<file path="src/rtl/vector_mult_pipe.sv">
// Element-wise unsigned vector multiplier feeding vectorSum: two register stages
// (operands, then products) with valid/ready handshakes, full throughput and backpressure.
module vector_mult_pipe #(
    parameter int DIM = 5,
    parameter int W_u = 8
) (
    input  logic                   Clock,
    input  logic                   Reset,
    input  logic                   in_valid,
    output logic                   in_ready,
    input  logic [DIM*W_u-1:0]     u,
    input  logic [DIM*W_u-1:0]     v,
    output logic                   out_valid,
    input  logic                   out_ready,
    output logic [DIM*2*W_u-1:0]   prod
);

    localparam int PW = 2 * W_u;

    logic [DIM*W_u-1:0] u_q, u_d;
    logic [DIM*W_u-1:0] v_q, v_d;
    logic               s1_valid_q, s1_valid_d;
    logic               s2_valid_q, s2_valid_d;
    logic [DIM*PW-1:0]  prod_q, prod_d;
    logic [DIM*PW-1:0]  prod_calc;
    logic               s1_adv;
    logic               s2_adv;

    // Operands are widened before multiplying so the full 2*W_u-bit product is kept.
    function automatic logic [PW-1:0] mul_elem(input logic [W_u-1:0] a, input logic [W_u-1:0] b);
        return {{W_u{1'b0}}, a} * {{W_u{1'b0}}, b};
    endfunction

    for (genvar gi = 0; gi < DIM; gi++) begin : g_mul
        assign prod_calc[(DIM-1-gi)*PW +: PW] =
            mul_elem(u_q[(DIM-1-gi)*W_u +: W_u], v_q[(DIM-1-gi)*W_u +: W_u]);
    end

    always_comb begin
        // NOTE: every signal gets a default first, so no path through this block can infer a latch.
        s2_adv     = !s2_valid_q || out_ready;
        s1_adv     = !s1_valid_q || s2_adv;
        in_ready   = s1_adv && !Reset;

        u_d        = u_q;
        v_d        = v_q;
        s1_valid_d = s1_valid_q;
        s2_valid_d = s2_valid_q;
        prod_d     = prod_q;

        if (in_valid && in_ready) begin
            u_d        = u;
            v_d        = v;
            s1_valid_d = 1'b1;
        end else if (s1_adv) begin
            s1_valid_d = 1'b0;
        end

        // prod keeps its last value when a bubble moves into stage 2.
        if (s2_adv) begin
            s2_valid_d = s1_valid_q;
            if (s1_valid_q) begin
                prod_d = prod_calc;
            end
        end
    end

    // NOTE: reset is synchronous, so it lives inside the clocked branch; state uses non-blocking writes.
    always_ff @(posedge Clock) begin
        if (Reset) begin
            u_q        <= '0;
            v_q        <= '0;
            s1_valid_q <= 1'b0;
            s2_valid_q <= 1'b0;
            prod_q     <= '0;
        end else begin
            u_q        <= u_d;
            v_q        <= v_d;
            s1_valid_q <= s1_valid_d;
            s2_valid_q <= s2_valid_d;
            prod_q     <= prod_d;
        end
    end

    assign out_valid = s2_valid_q;
    assign prod      = prod_q;

endmodule
</file>
<file path="config.mk">
export PLATFORM = ihp-sg13g2
export DESIGN_NAME = vector_mult_pipe
export DESIGN_NICKNAME = d
export VERILOG_FILES = /design/src/rtl/vector_mult_pipe.sv
export SDC_FILE = /design/constraint.sdc
export NUM_CORES = 1
export LEC_CHECK = 0
export BUFFER_PORTS_ARGS = -buffer_cell sg13g2_buf_2
export CAP_MARGIN = 30
export CORE_UTILIZATION = 38
export CTS_BUF_LIST = sg13g2_buf_16
export CTS_CLUSTER_SIZE = 8
export DETAILED_ROUTE_END_ITERATION = 16
export HOLD_SLACK_MARGIN = 0.15
export PLACE_DENSITY = 0.67
export RECOVER_POWER = 50
export SYNTH_ARGS = -nofsm -noshare
export SYNTH_HDL_FRONTEND = slang
export SYNTH_SLANG_ARGS = --single-unit
</file>
<file path="constraint.sdc">
create_clock -name Clock -period 3.1 [get_ports Clock]
set_clock_uncertainty 0.1 [all_clocks]
set_input_delay 0.62 -clock Clock [delete_from_list [all_inputs] [get_ports Clock]]
set_output_delay 0.62 -clock Clock [all_outputs]
set_load 0.005 [all_outputs]
</file>
---- Word level (Yosys, flattened, before mapping) ----
Index checks and enable logic that the tools add are counted.
storage, ports and cells
  register bits ........................... 162
  input port bits ......................... 84
  output and inout bits ................... 82
  word-level logic and storage cells ...... 21
operators by class
  $mul .................................... 5
  multiplexer cells ....................... 2
  reductions and logical operators ........ 9
operator list
  operator           count
  $mul 8x8->16       5
  $logic_not 1->1    3
  $logic_and 1x1->1  2
  $logic_or 1x1->1   2
  $mux 1             2
  $reduce_and 2->1   1
  $reduce_bool 2->1  1

---- Logic depth before layout (Yosys ltp) ----
Gate-level depths: netlist of run 1.
  depth in word-level cells ............... 6
  depth in mapped cells ................... 25
  mapped depth without buffers ............ 18

---- Worst setup path before layout of run 1 ----
No wires, ideal clock.
  path kind ............................... reg2reg
  start point ............................. register v_q[3]
  end point ............................... register prod_q[14] (netlist: prod[14])
  setup time .............................. 0.122 ns
  arrival ................................. 2.672 ns
  required time ........................... 2.878 ns
  setup slack ............................. 0.206 ns
  cell stages (with the launch flop) ...... 22
  buffers on the path ..................... 3
  clock period less this slack ............ 2.894 ns
  path through ............................ dfrbpq_1 buf_8 nand2_1 xnor2_1 mux2_1 nor4_1 buf_2 a221oi_1 nand3b_1 a221oi_1 xor2_1 a221oi_1 a221oi_1 a21oi_1 o21ai_1 nand3_1 and3_1 buf_2 a21o_1 nand4_1 a22oi_1 nor2_1
on the way
  word-level cells in the longest chain between the ends .. 1
RTL lines
  item                    RTL line  RTL
  start, declared         21        logic [DIM*W_u-1:0] v_q, v_d;
  start signal, assigned  78        v_q <= v_d;
  $mul 8x8->16            31        return {{W_u{1'b0}}, a} * {{W_u{1'b0}}, b};
  end signal, assigned    81        prod_q <= prod_d;
  end, declared           24        logic [DIM*PW-1:0] prod_q, prod_d;
No other way between the ends.
A chain may end at the register's enable or synchronous reset.

---- Worst setup path after layout of run 1 ----
  start point ............................. register u_q[1]
  end point ............................... register prod_q[14] (netlist: prod[14])
on the way
  word-level cells in the longest chain between the ends .. 1
RTL lines
  item                    RTL line  RTL
  start, declared         20        logic [DIM*W_u-1:0] u_q, u_d;
  start signal, assigned  77        u_q <= u_d;
  $mul 8x8->16            31
No other way between the ends.

==> run summary, run 1 <==
combinational share of power - 17.1%
GR Overflow Total - 0
setup repair after global routing missed its margin - true
H-tree Lvls - 5
reg2reg setup slack - 0.15 ns
Setup-failing EPs final - 0
switching pwr - 1740 uW
Leak Pwr - 3.32 uW
detailed placer's ending HPWL - 59.9 mm
largest net degree at the start of global routing - 17
register bit total from synthesis - 162
final std cells w/o fill - 3516
Mapped Area - 0.0351 sq mm
n_diodes - 0
Seq/Total Area, Yosys - 22.6%
Metal3 WL - 33.5 mm
max-fanout violation count - 1
Detailed Routing Iterations Pass 1 - 5
Via density - 5.67
Final ANT Viol Nets - 0
biggest area consumer among synthesized cells - dfrbpq_1
max-slew violations - 0
min cycle time layout - 2.95 ns
CTS clk-pin slew, worst paths - 0.02 ns
DRC viols - 0
Well-Tap Cells - 0
CP max FO - 7
critical path type - reg2reg
Area growth, synth to finish - 18.1%
Clk pwr share - 42.1%
reg-to-reg endpoint - prod[14]$_SDFFE_PP0P_
Initial Utilization - 38.2%
# port buffers - 165
fin area - 0.0414 sq mm
IO Pins - 166
final wirelength - 75.6 mm
final hold violations - 0
share of cells above drive strength 1 - 7.99%
worst r2r path cells - 22
Synth top area share - 22.6%
DR WL Metal4 - 2.03 mm
Metal2 wire length - 40.1 mm
Worst Hold End - prod[29]$_SDFFE_PP0P_
die height - 339 um
Rel. slew slack - 79.2%
Yosys cell types - 36
most frequent cells in the layout - 598 x nand2_1, 422 x buf_1, 312 x xnor2_1, 303 x o21ai_1, 232 x nor2_1
launching element type of the critical path - flip-flop
worst hold path class - reg2reg
Sink Count - 162
failing checks - max-fanout violations
Worst-Margin Slew - 0.521 ns
Post-Synthesis Cells - 2992
Switching Share - 23.0%
dominant synthesized flop cell - dfrbpq_1
via count - 19946
largest buffer count on any clock path - 3
max_cap viols - 0
CTS tree - done
CP endpoint kind - flip-flop
initial antenna violation count - 0
Critical R2R Launch - u_q[1]$_SDFFE_PP0P_
VDD IR-drop max - 6.79 mV
Die Wd - 339 um
Worst Path Arrival - 3.08 ns
total track usage - 8.28%
CTS Root Cell - buf_16
Avg Cell Area, Syn - 11.7 sq um
first-pass GRT wire length - 116 mm
Data required, critical path - 3.22 ns
DP Area - 0.0374 sq mm
clock latency on the worst-skew pair - 0.34 ns
outcome - finished with violations
internal power - 5840 uW
worst hold start - prod[29]$_SDFFE_PP0P_
fmax - 339 MHz
Pwr Density - 183 mW/mm^2
# nets final - 3600
number of DRC markers in iteration 0 - 1078
Tcrit/Tclk final - 95.3%
sequential fraction of design power - 40.8%
commonest non-fill, non-tap cell in the layout - nand2_1
Setup TNS - 0 ns
Ys Warns - 1
Num CTS Buffers - 49
vias in the first global route - 18973
FP Rows - 80
core footprint - 0.0917 sq mm
worst hold stages - 2
final estimated routing congestion in global placement - 0.545
die area - 0.115 sq mm
synth top area cells - dfrbpq_1 23%, xnor2_1 13%, nand2_1 13%, o21ai_1 7.8%, xor2_1 5.9%
Placed Instances - 3316
routed length per instance - 21.5 um
[metal layers]
layer   GRT usage, %  up-vias  share of wire [%]
Metal3          13.7      334                 44
Metal1             -    10786                  -
Metal5             0        -              0.017
Metal4        0.0367        4                2.7
Metal2          19.9     8822                 53
[per-stage QoR]
step	util (%)	total power, uW	hold WS [ns]	worst slack, ns
after CTS	43.2	7520	0.193	0.0112
after floorplan	-	3990	0.181	0.206
after global routing	45.2	7950	0.151	-0.0947
after detailed placement	40.8	4300	0.186	-0.0128
final	45.2	7580	0.188	0.147
after global placement	40.8	4290	0.183	0.00470
[power by group through the flow]
stage / Sequential, uW / Clock (uW) / Combinational (uW)
final: 3100 / 3190 / 1290
after global routing: 3110 / 3400 / 1440
after CTS: 3090 / 3230 / 1200
after detailed placement: 3110 / 0 / 1190
after global placement: 3100 / 0 / 1190
after floorplan: 3030 / 0 / 961
[worst max-delay path, cell delays in order (launching register included)]
cell	delay [ns]
dfrbpq_2	0.22
nand2_2	0.08
xnor2_1	0.13
mux2_1	0.19
nor4_2	0.15
buf_2	0.14
buf_1	0.09
buf_1	0.07
and4_1	0.15
or3_1	0.08
a21oi_1	0.07
o21ai_1	0.08
buf_2	0.14
nand2_1	0.10
a221oi_1	0.29
nor3_2	0.10
o21ai_1	0.14
nand3_1	0.11
and3_2	0.13
a21o_1	0.12
nand4_1	0.05
a22oi_1	0.06
nor2_1	0.05
[cells by family (layout without fill, tap and decap cells)]
kind of cell | after synthesis | in the layout | synth area share, %
multiplexers | 11 | 11 | 0.569
AND/OR/NAND/NOR | 1372 | 1372 | 32.0
AO/OA/AOI/OAI | 642 | 642 | 17.8
flip-flops | 162 | 162 | 22.6
other | 1 | 162 | 0.0207
XOR/XNOR | 454 | 454 | 18.8
buffers and inverters | 350 | 713 | 8.21
[area by class of cell]
| cell class | count | area (sq um) |
|---|---|---|
| clock inverter | 2 | 10.9 |
| clock buffer | 49 | 2220 |
| multi-input combinational | 2479 | 24500 |
| tie | 162 | 1180 |
| timing repair buffer | 608 | 5260 |
| fill | 5823 | 50300 |
| sequential | 162 | 7980 |
| inverter | 54 | 296 |
[state kept, by name, summed over array words and instances (netlist names)]
signal,cells
prod,80
u_q,40
v_q,40
out_valid,1
s1_valid_q,1
[worst max path at each step]
stage | end | cells after the start | startpoint | slack, ns
2_1_floorplan | prod[14]$_SDFFE_PP0P_ | 21 | v_q[3]$_SDFFE_PP0P_ | 0.21
3_3_place_gp | prod[14]$_SDFFE_PP0P_ | 21 | u_q[1]$_SDFFE_PP0P_ | 0.005
3_5_place_dp | prod[14]$_SDFFE_PP0P_ | 21 | v_q[4]$_SDFFE_PP0P_ | -0.01
4_1_cts | prod[14]$_SDFFE_PP0P_ | 20 | v_q[4]$_SDFFE_PP0P_ | 0.01
5_1_grt | prod[14]$_SDFFE_PP0P_ | 22 | u_q[1]$_SDFFE_PP0P_ | -0.09
6_report | prod[14]$_SDFFE_PP0P_ | 22 | u_q[1]$_SDFFE_PP0P_ | 0.15
[Yosys cell counts, types with 57 or more instances]
master / instances
nand3_1: 68
buf_1: 212
nor2_1: 233
nand2b_1: 57
nor3_1: 76
and2_1: 95
dfrbpq_1: 162
a21oi_1: 208
xnor2_1: 312
nand2_1: 616
o21ai_1: 303
or2_1: 74
xor2_1: 142
[timing repair]
item / CTS / global route
hold endpoints to repair: 0 / 41
hold buffers: 0 / 41
setup buffers: 3 / 105
resized for setup: 2 / 124
endpoints found under the setup margin: 2 / 22
pin swaps: 3 / 135
No activity file was read; power rests on OpenSTA's default activity.
==> run 2: changes to the inputs <==
Settings changed: BUFFER_PORTS_ARGS -buffer_cell sg13g2_buf_2 to -buffer_cell sg13g2_buf_1.
==> run 2 against run 1 <==
Against the previous run: the run still ends with max-fanout violations unresolved; clock power about the same; critical endpoint is now prod[30]$_SDFFE_PP0P_; clock-buffer cell count unchanged; final area down 3.0%; register-to-register slack about the same; flip-flop and latch count unchanged; global-route usage about the same; largest power group unchanged; sequential share of layout area up 0.54 points; routed wire length down 1.8%; core utilization down 1.3 points; non-clock buffer count down 80; worst setup slack worse by 0.00057 ns.
==> run summary, run 2 (same netlist as run 1, synthesis figures left out) <==
outcome - finished with violations
failing checks - max-fanout violations
Worst Slack Setup Final - 0.146 ns (-0.000573 ns)
Setup-failing EPs final - 0 (unchanged)
die area - 0.115 sq mm (unchanged)
DRC viols - 0 (unchanged)
core footprint - 0.0917 sq mm (unchanged)
register area - 0.00797 sq mm (-0.23%)
# port buffers - 165 (unchanged)
die height - 339 um (unchanged)
final estimated routing congestion in global placement - 0.543 (-0.42%)
first-pass GRT wire length - 117 mm (+1.3%)
GR Overflow Total - 0 (unchanged)
worst hold start - prod[20]$_SDFFE_PP0P_
Clk pwr share - 42.5% (+0.4 points)
fin area - 0.0402 sq mm (-3.0%)
vias in the first global route - 19108 (+0.71%)
fmax - 339 MHz (about the same)
Rel. slew slack - 79.7% (+0.44 points)
Largest register FFs - 80 (unchanged)
share of cells above drive strength 1 - 5.24% (-2.8 points)
total track usage - 8.32% (+0.042 points)
sequential fraction of design power - 41.1% (+0.3 points)
Worst Path Arrival - 3.04 ns (-0.04 ns)
DP Area - 0.0372 sq mm (-0.66%)
worst hold path class - reg2reg
Post-CTS Hold Fix Bufs - 0 (unchanged)
Well-Tap Cells - 0 (unchanged)
Die Wd - 339 um (unchanged)
Multi-input gate area - 0.0244 sq mm (-0.33%)
n_diodes - 0 (unchanged)
Pwr Density - 187 mW/mm^2 (+2.0%)
worst setup path start - v_q[10]$_SDFFE_PP0P_
fill count - 5912 (+1.5%)
routed length per instance - 21.6 um (+0.44%)
CTS tree - done
FP Rows - 80 (unchanged)
Detailed Routing Iterations Pass 1 - 5 (unchanged)
Placed Instances - 3319 (+0.090%)
via count - 19620 (-1.6%)
pre-CTS setup slack - 0.0536 ns (+0.0663 ns)
detailed placer's ending HPWL - 60.0 mm (+0.25%)
Data required, critical path - 3.19 ns (-0.03 ns)
final std cells w/o fill - 3436 (-2.3%)
Sink Count - 162 (unchanged)
CTS clk-pin slew, worst paths - 0.02 ns (about the same)
critical path type - reg2reg
combinational share of power - 16.4% (-0.7 points)
largest buffer count on any clock path - 3 (unchanged)
Area growth, synth to finish - 14.6%
# nets final - 3520 (-2.2%)
most frequent cells in the layout - 602 x nand2_1, 457 x buf_1, 312 x xnor2_1, 303 x o21ai_1, 232 x nor2_1
Num CTS Buffers - 49 (unchanged)
largest net degree at the start of global routing - 17 (unchanged)
max-slew violations - 0 (unchanged)
IO Pins - 166 (unchanged)
Critical R2R Launch - v_q[10]$_SDFFE_PP0P_
Via density - 5.71 (+0.66%)
H-tree Lvls - 5 (unchanged)
final wirelength - 74.2 mm (-1.8%)
min cycle time layout - 2.95 ns (+0.000573 ns)
CP max FO - 8 (+1)
switching pwr - 1720 uW (-1.2%)
setup repair after global routing missed its margin - true
max_cap viols - 0 (unchanged)
internal power - 5780 uW (-0.97%)
Leak Pwr - 3.36 uW (+1.4%)
max-fanout violation count - 1 (unchanged)
initial antenna violation count - 0 (unchanged)
VDD IR-drop max - 10.8 mV (+60%)
CP endpoint kind - flip-flop
Tcrit/Tclk final - 95.3% (about the same)
final hold violations - 0 (unchanged)
clock latency on the worst-skew pair - 0.32 ns (-0.02 ns)
Switching Share - 22.9% (-0.036 points)
Initial Utilization - 38.2% (unchanged)
commonest non-fill, non-tap cell in the layout - nand2_1
number of DRC markers in iteration 0 - 1050 (-2.6%)
launching element type of the critical path - flip-flop
CTS Root Cell - buf_16
Worst-Margin Slew - 0.510 ns (-0.0110 ns)
Final ANT Viol Nets - 0 (unchanged)
[run 2: area by class of cell]
class,count,area share (%)
multi-input cells,2479,60.7
flip-flops and latches,162,19.8
repair buffers,528,10.3
clock buffers,49,5.53
tie cells,162,2.92
inverters,54,0.731
clock inverters,2,0.0271
[run 2: stage by stage]
stage / utilization, % / total power, uW / hold WS (ns) / setup TNS [ns]
finish: 43.8 / 7500 / 0.191 / 0
global route: 43.8 / 7820 / 0.182 / -0.180
CTS: 42.9 / 7500 / 0.192 / 0
detailed placement: 40.5 / 4280 / 0.187 / 0
global placement: 40.5 / 4270 / 0.183 / 0
floorplan: - / 3990 / 0.181 / 0
[run 2: metal layers]
metal | wire length, um | share of wire, % | vias to the layer above | global-route usage, %
Metal1 | - | - | 10623 | -
Metal2 | 39100 | 53 | 8632 | 20.1
Metal3 | 33100 | 45 | 359 | 13.7
Metal4 | 2090 | 2.8 | 6 | 0.0770
Metal5 | 36 | 0.048 | - | 0
[run 2: timing repair]
| action | in CTS | in global routing |
|---|---|---|
| resized for setup | 0 | 93 |
| setup buffers | 0 | 66 |
| setup endpoints to repair | 0 | 21 |
[run 2: power by group through the flow]
stage / Sequential, uW / Clock [uW] / Combinational [uW]
2_1_floorplan: 3030 / 0 / 961
3_3_place_gp: 3100 / 0 / 1170
3_5_place_dp: 3100 / 0 / 1180
4_1_cts: 3080 / 3230 / 1190
5_1_grt: 3100 / 3330 / 1380
6_report: 3090 / 3190 / 1230
[run 2: path summary, 6_finish.rpt]
path | end | slack (ns) | depth (start not counted)
hold reg to reg | prod[20]$_SDFFE_PP0P_ | 0.19 | 2
setup reg to reg | prod[30]$_SDFFE_PP0P_ | 0.15 | 19
hold / removal | prod[20]$_SDFFE_PP0P_ | 0.19 | 2
setup / recovery | prod[30]$_SDFFE_PP0P_ | 0.15 | 19
[run 2: critical path, stage by stage (launching register included)]
cell and delay, ns:
dfrbpq_1 0.28, nand2_1 0.13, xor2_1 0.18, xnor2_1 0.15, xnor2_1 0.20, or3_1 0.16
a22oi_1 0.11, buf_1 0.15, o21ai_1 0.11, nand3_1 0.12, nand3b_1 0.10, o21ai_1 0.10
a221oi_1 0.21, nor3_2 0.09, or2_1 0.15, or2_1 0.11, a22oi_1 0.08, or2_1 0.11
xor2_1 0.11, a21oi_1 0.06
==> run 3: changes to the inputs <==
Settings changed: PLACE_DENSITY 0.67 to 0.61.
==> run 3 against run 2 <==
Against the previous run: the flow still finishes with violations (max-fanout violations); non-clock buffer count grew 47; sequential power barely moved; flip-flop and latch count stayed put; routed wire length rose by 1.7%; register-to-register slack about the same; combinational power barely moved; cell count up 1.4%; first-iteration DRC count shrank 14%; sequential share of layout area shrank 0.20 points; critical endpoint is now prod[23]$_SDFFE_PP0P_.
==> run summary, run 3 (same netlist as run 1, synthesis figures left out) <==
Num CTS Buffers - 49 (unchanged)
Worst Path Arrival - 3.07 ns (+0.03 ns)
failing checks - max-fanout violations
worst hold stages - 2 (unchanged)
share of cells above drive strength 1 - 5.71% (+0.47 points)
CTS clk-pin slew, worst paths - 0.02 ns (about the same)
slowest CP cell - dfrbpq_2
IO Pins - 166 (unchanged)
Rel. slew slack - 76.3% (-3.4 points)
outcome - finished with violations
fmax - 339 MHz (about the same)
CTS tree - done
die area - 0.115 sq mm (unchanged)
fill count - 5955 (+0.73%)
n_diodes - 0 (unchanged)
first-pass GRT wire length - 117 mm (-0.42%)
largest net degree at the start of global routing - 17 (unchanged)
fin area - 0.0407 sq mm (+1.1%)
Leak Pwr - 3.33 uW (-1.0%)
CTS Root Cell - buf_16
Critical R2R Launch - u_q[8]$_SDFFE_PP0P_
reg2reg setup slack - 0.15 ns (about the same)
Data required, critical path - 3.21 ns (+0.02 ns)
GR Overflow Total - 0 (unchanged)
most frequent cells in the layout - 593 x nand2_1, 516 x buf_1, 312 x xnor2_1, 303 x o21ai_1, 229 x nor2_1
crit-path most repeated cell - buf_1
launching element type of the critical path - flip-flop
# nets final - 3567 (+1.3%)
detailed placer's ending HPWL - 60.4 mm (+0.61%)
max-slew violations - 0 (unchanged)
pre-CTS setup slack - 0.0652 ns (+0.0116 ns)
via count - 19744 (+0.63%)
FP Rows - 80 (unchanged)
DRC viols - 0 (unchanged)
crit-path max cell delay - 0.22 ns (-0.06 ns)
Fin Hold WS - 0.191 ns (+0.000406 ns)
Die Wd - 339 um (unchanged)
Setup-failing EPs final - 0 (unchanged)
Metal2 GRT Util - 19.9% (-0.19 points)
min cycle time layout - 2.95 ns (+0.000249 ns)
max_cap viols - 0 (unchanged)
# port buffers - 165 (unchanged)
number of DRC markers in iteration 0 - 907 (-14%)
CP max FO - 8 (unchanged)
Worst-Margin Slew - 0.595 ns (+0.0851 ns)
worst r2r path cells - 30 (+11)
setup repair after global routing missed its margin - true
vias in the first global route - 19046 (-0.32%)
max-fanout violation count - 1 (unchanged)
Worst Slack Setup Final - 0.146 ns (-0.000249 ns)
worst hold start - prod[74]$_SDFFE_PP0P_
Worst Hold End - prod[74]$_SDFFE_PP0P_
Metal3 Track Usage GR - 13.8% (+0.19 points)
total track usage - 8.32% (unchanged)
largest buffer count on any clock path - 3 (unchanged)
commonest non-fill, non-tap cell in the layout - nand2_1
busiest layer in global routing - Metal2
H-tree Lvls - 5 (unchanged)
core footprint - 0.0917 sq mm (unchanged)
final estimated routing congestion in global placement - 0.535 (-1.5%)
Final ANT Viol Nets - 0 (unchanged)
Largest register FFs - 80 (unchanged)
Well-Tap Cells - 0 (unchanged)
routed length per instance - 21.7 um (+0.29%)
CP endpoint kind - flip-flop
final wirelength - 75.5 mm (+1.7%)
critical path type - reg2reg
Tcrit/Tclk final - 95.3% (about the same)
Detailed Routing Iterations Pass 1 - 5 (unchanged)
total power - 7540 uW (+0.48%)
worst hold path class - reg2reg
DP Area - 0.0371 sq mm (-0.27%)
Area growth, synth to finish - 15.9%
die height - 339 um (unchanged)
Pwr Density - 185 mW/mm^2 (-0.64%)
clock latency on the worst-skew pair - 0.34 ns (+0.02 ns)
Setup TNS - 0 ns (unchanged)
worst setup path start - u_q[8]$_SDFFE_PP0P_
Sink Count - 162 (unchanged)
final hold violations - 0 (unchanged)
Metal4 Usage GRT - 0.0330% (-0.044 points)
initial antenna violation count - 0 (unchanged)
reg-to-reg endpoint - prod[23]$_SDFFE_PP0P_
VDD IR-drop max - 6.62 mV (-39%)
Via density - 5.67 (-0.73%)
Initial Utilization - 38.2% (unchanged)
run 3: cell types whose count changed in the layout (fill, tap and decap cells not counted), moves of 3 or more:
cell,delta
dfrbpq_1,-6
a21oi_1,-6
buf_1,+59
nand2_1,-9
nor2_2,+3
nand2_2,+9
dfrbpq_2,+6
nor2_1,-3
buf_2,-13
a21oi_2,+6
run 3: power by group:
| part | switching [uW] | internal (uW) |
|---|---|---|
| Combinational | 739 | 513 |
| Clock | 902 | 2290 |
| Sequential | 99.9 | 2990 |
| Total | 1740 | 5800 |
run 3: metal layers:
| metal | vias up | wire length (um) |
|---|---|---|
| Metal5 | - | 18 |
| Metal4 | 6 | 2020 |
| Metal3 | 332 | 33400 |
| Metal2 | 8690 | 40000 |
| Metal1 | 10716 | - |
run 3: cell type report:
| type | count | area (sq um) | share of cell area [%] |
|---|---|---|---|
| inverters | 54 | 294 | 0.723 |
| multi-input cells | 2479 | 24500 | 60.3 |
| clock inverters | 2 | 10.9 | 0.0268 |
| repair buffers | 575 | 4460 | 11.0 |
| tie cells | 162 | 1180 | 2.89 |
| clock buffers | 49 | 2220 | 5.47 |
| flip-flops and latches | 162 | 7980 | 19.6 |
run 3: worst max-delay path by stage:
stage	end	slack, ns	cells after the start
6_report	prod[23]$_SDFFE_PP0P_	0.15	30
5_1_grt	prod[10]$_SDFFE_PP0P_	-0.05	20
4_1_cts	prod[30]$_SDFFE_PP0P_	0.03	19
3_3_place_gp	prod[30]$_SDFFE_PP0P_	0.11	19
2_1_floorplan	prod[14]$_SDFFE_PP0P_	0.21	21
3_5_place_dp	prod[77]$_SDFFE_PP0P_	0.07	20
run 3: repair_timing:
action | in CTS | in global routing
setup buffers | 0 | 121
hold buffers | 0 | 0
endpoints found under the setup margin | 0 | 24
gates resized for setup | 0 | 126
run 3: stage by stage:
step,std cells,util (%)
after CTS,3362,42.8
after global routing,3483,44.3
after global placement,3311,40.4
final,3483,44.3
after floorplan,3153,-
after detailed placement,3311,40.4
run 3: critical path: cells and delay by family (launching register included):
family / cells / cell delay, ns
simple gates: 8 / 0.61
flops: 1 / 0.22
xor+xnor: 2 / 0.26
buf+inv: 17 / 1.32
compound gates: 3 / 0.36
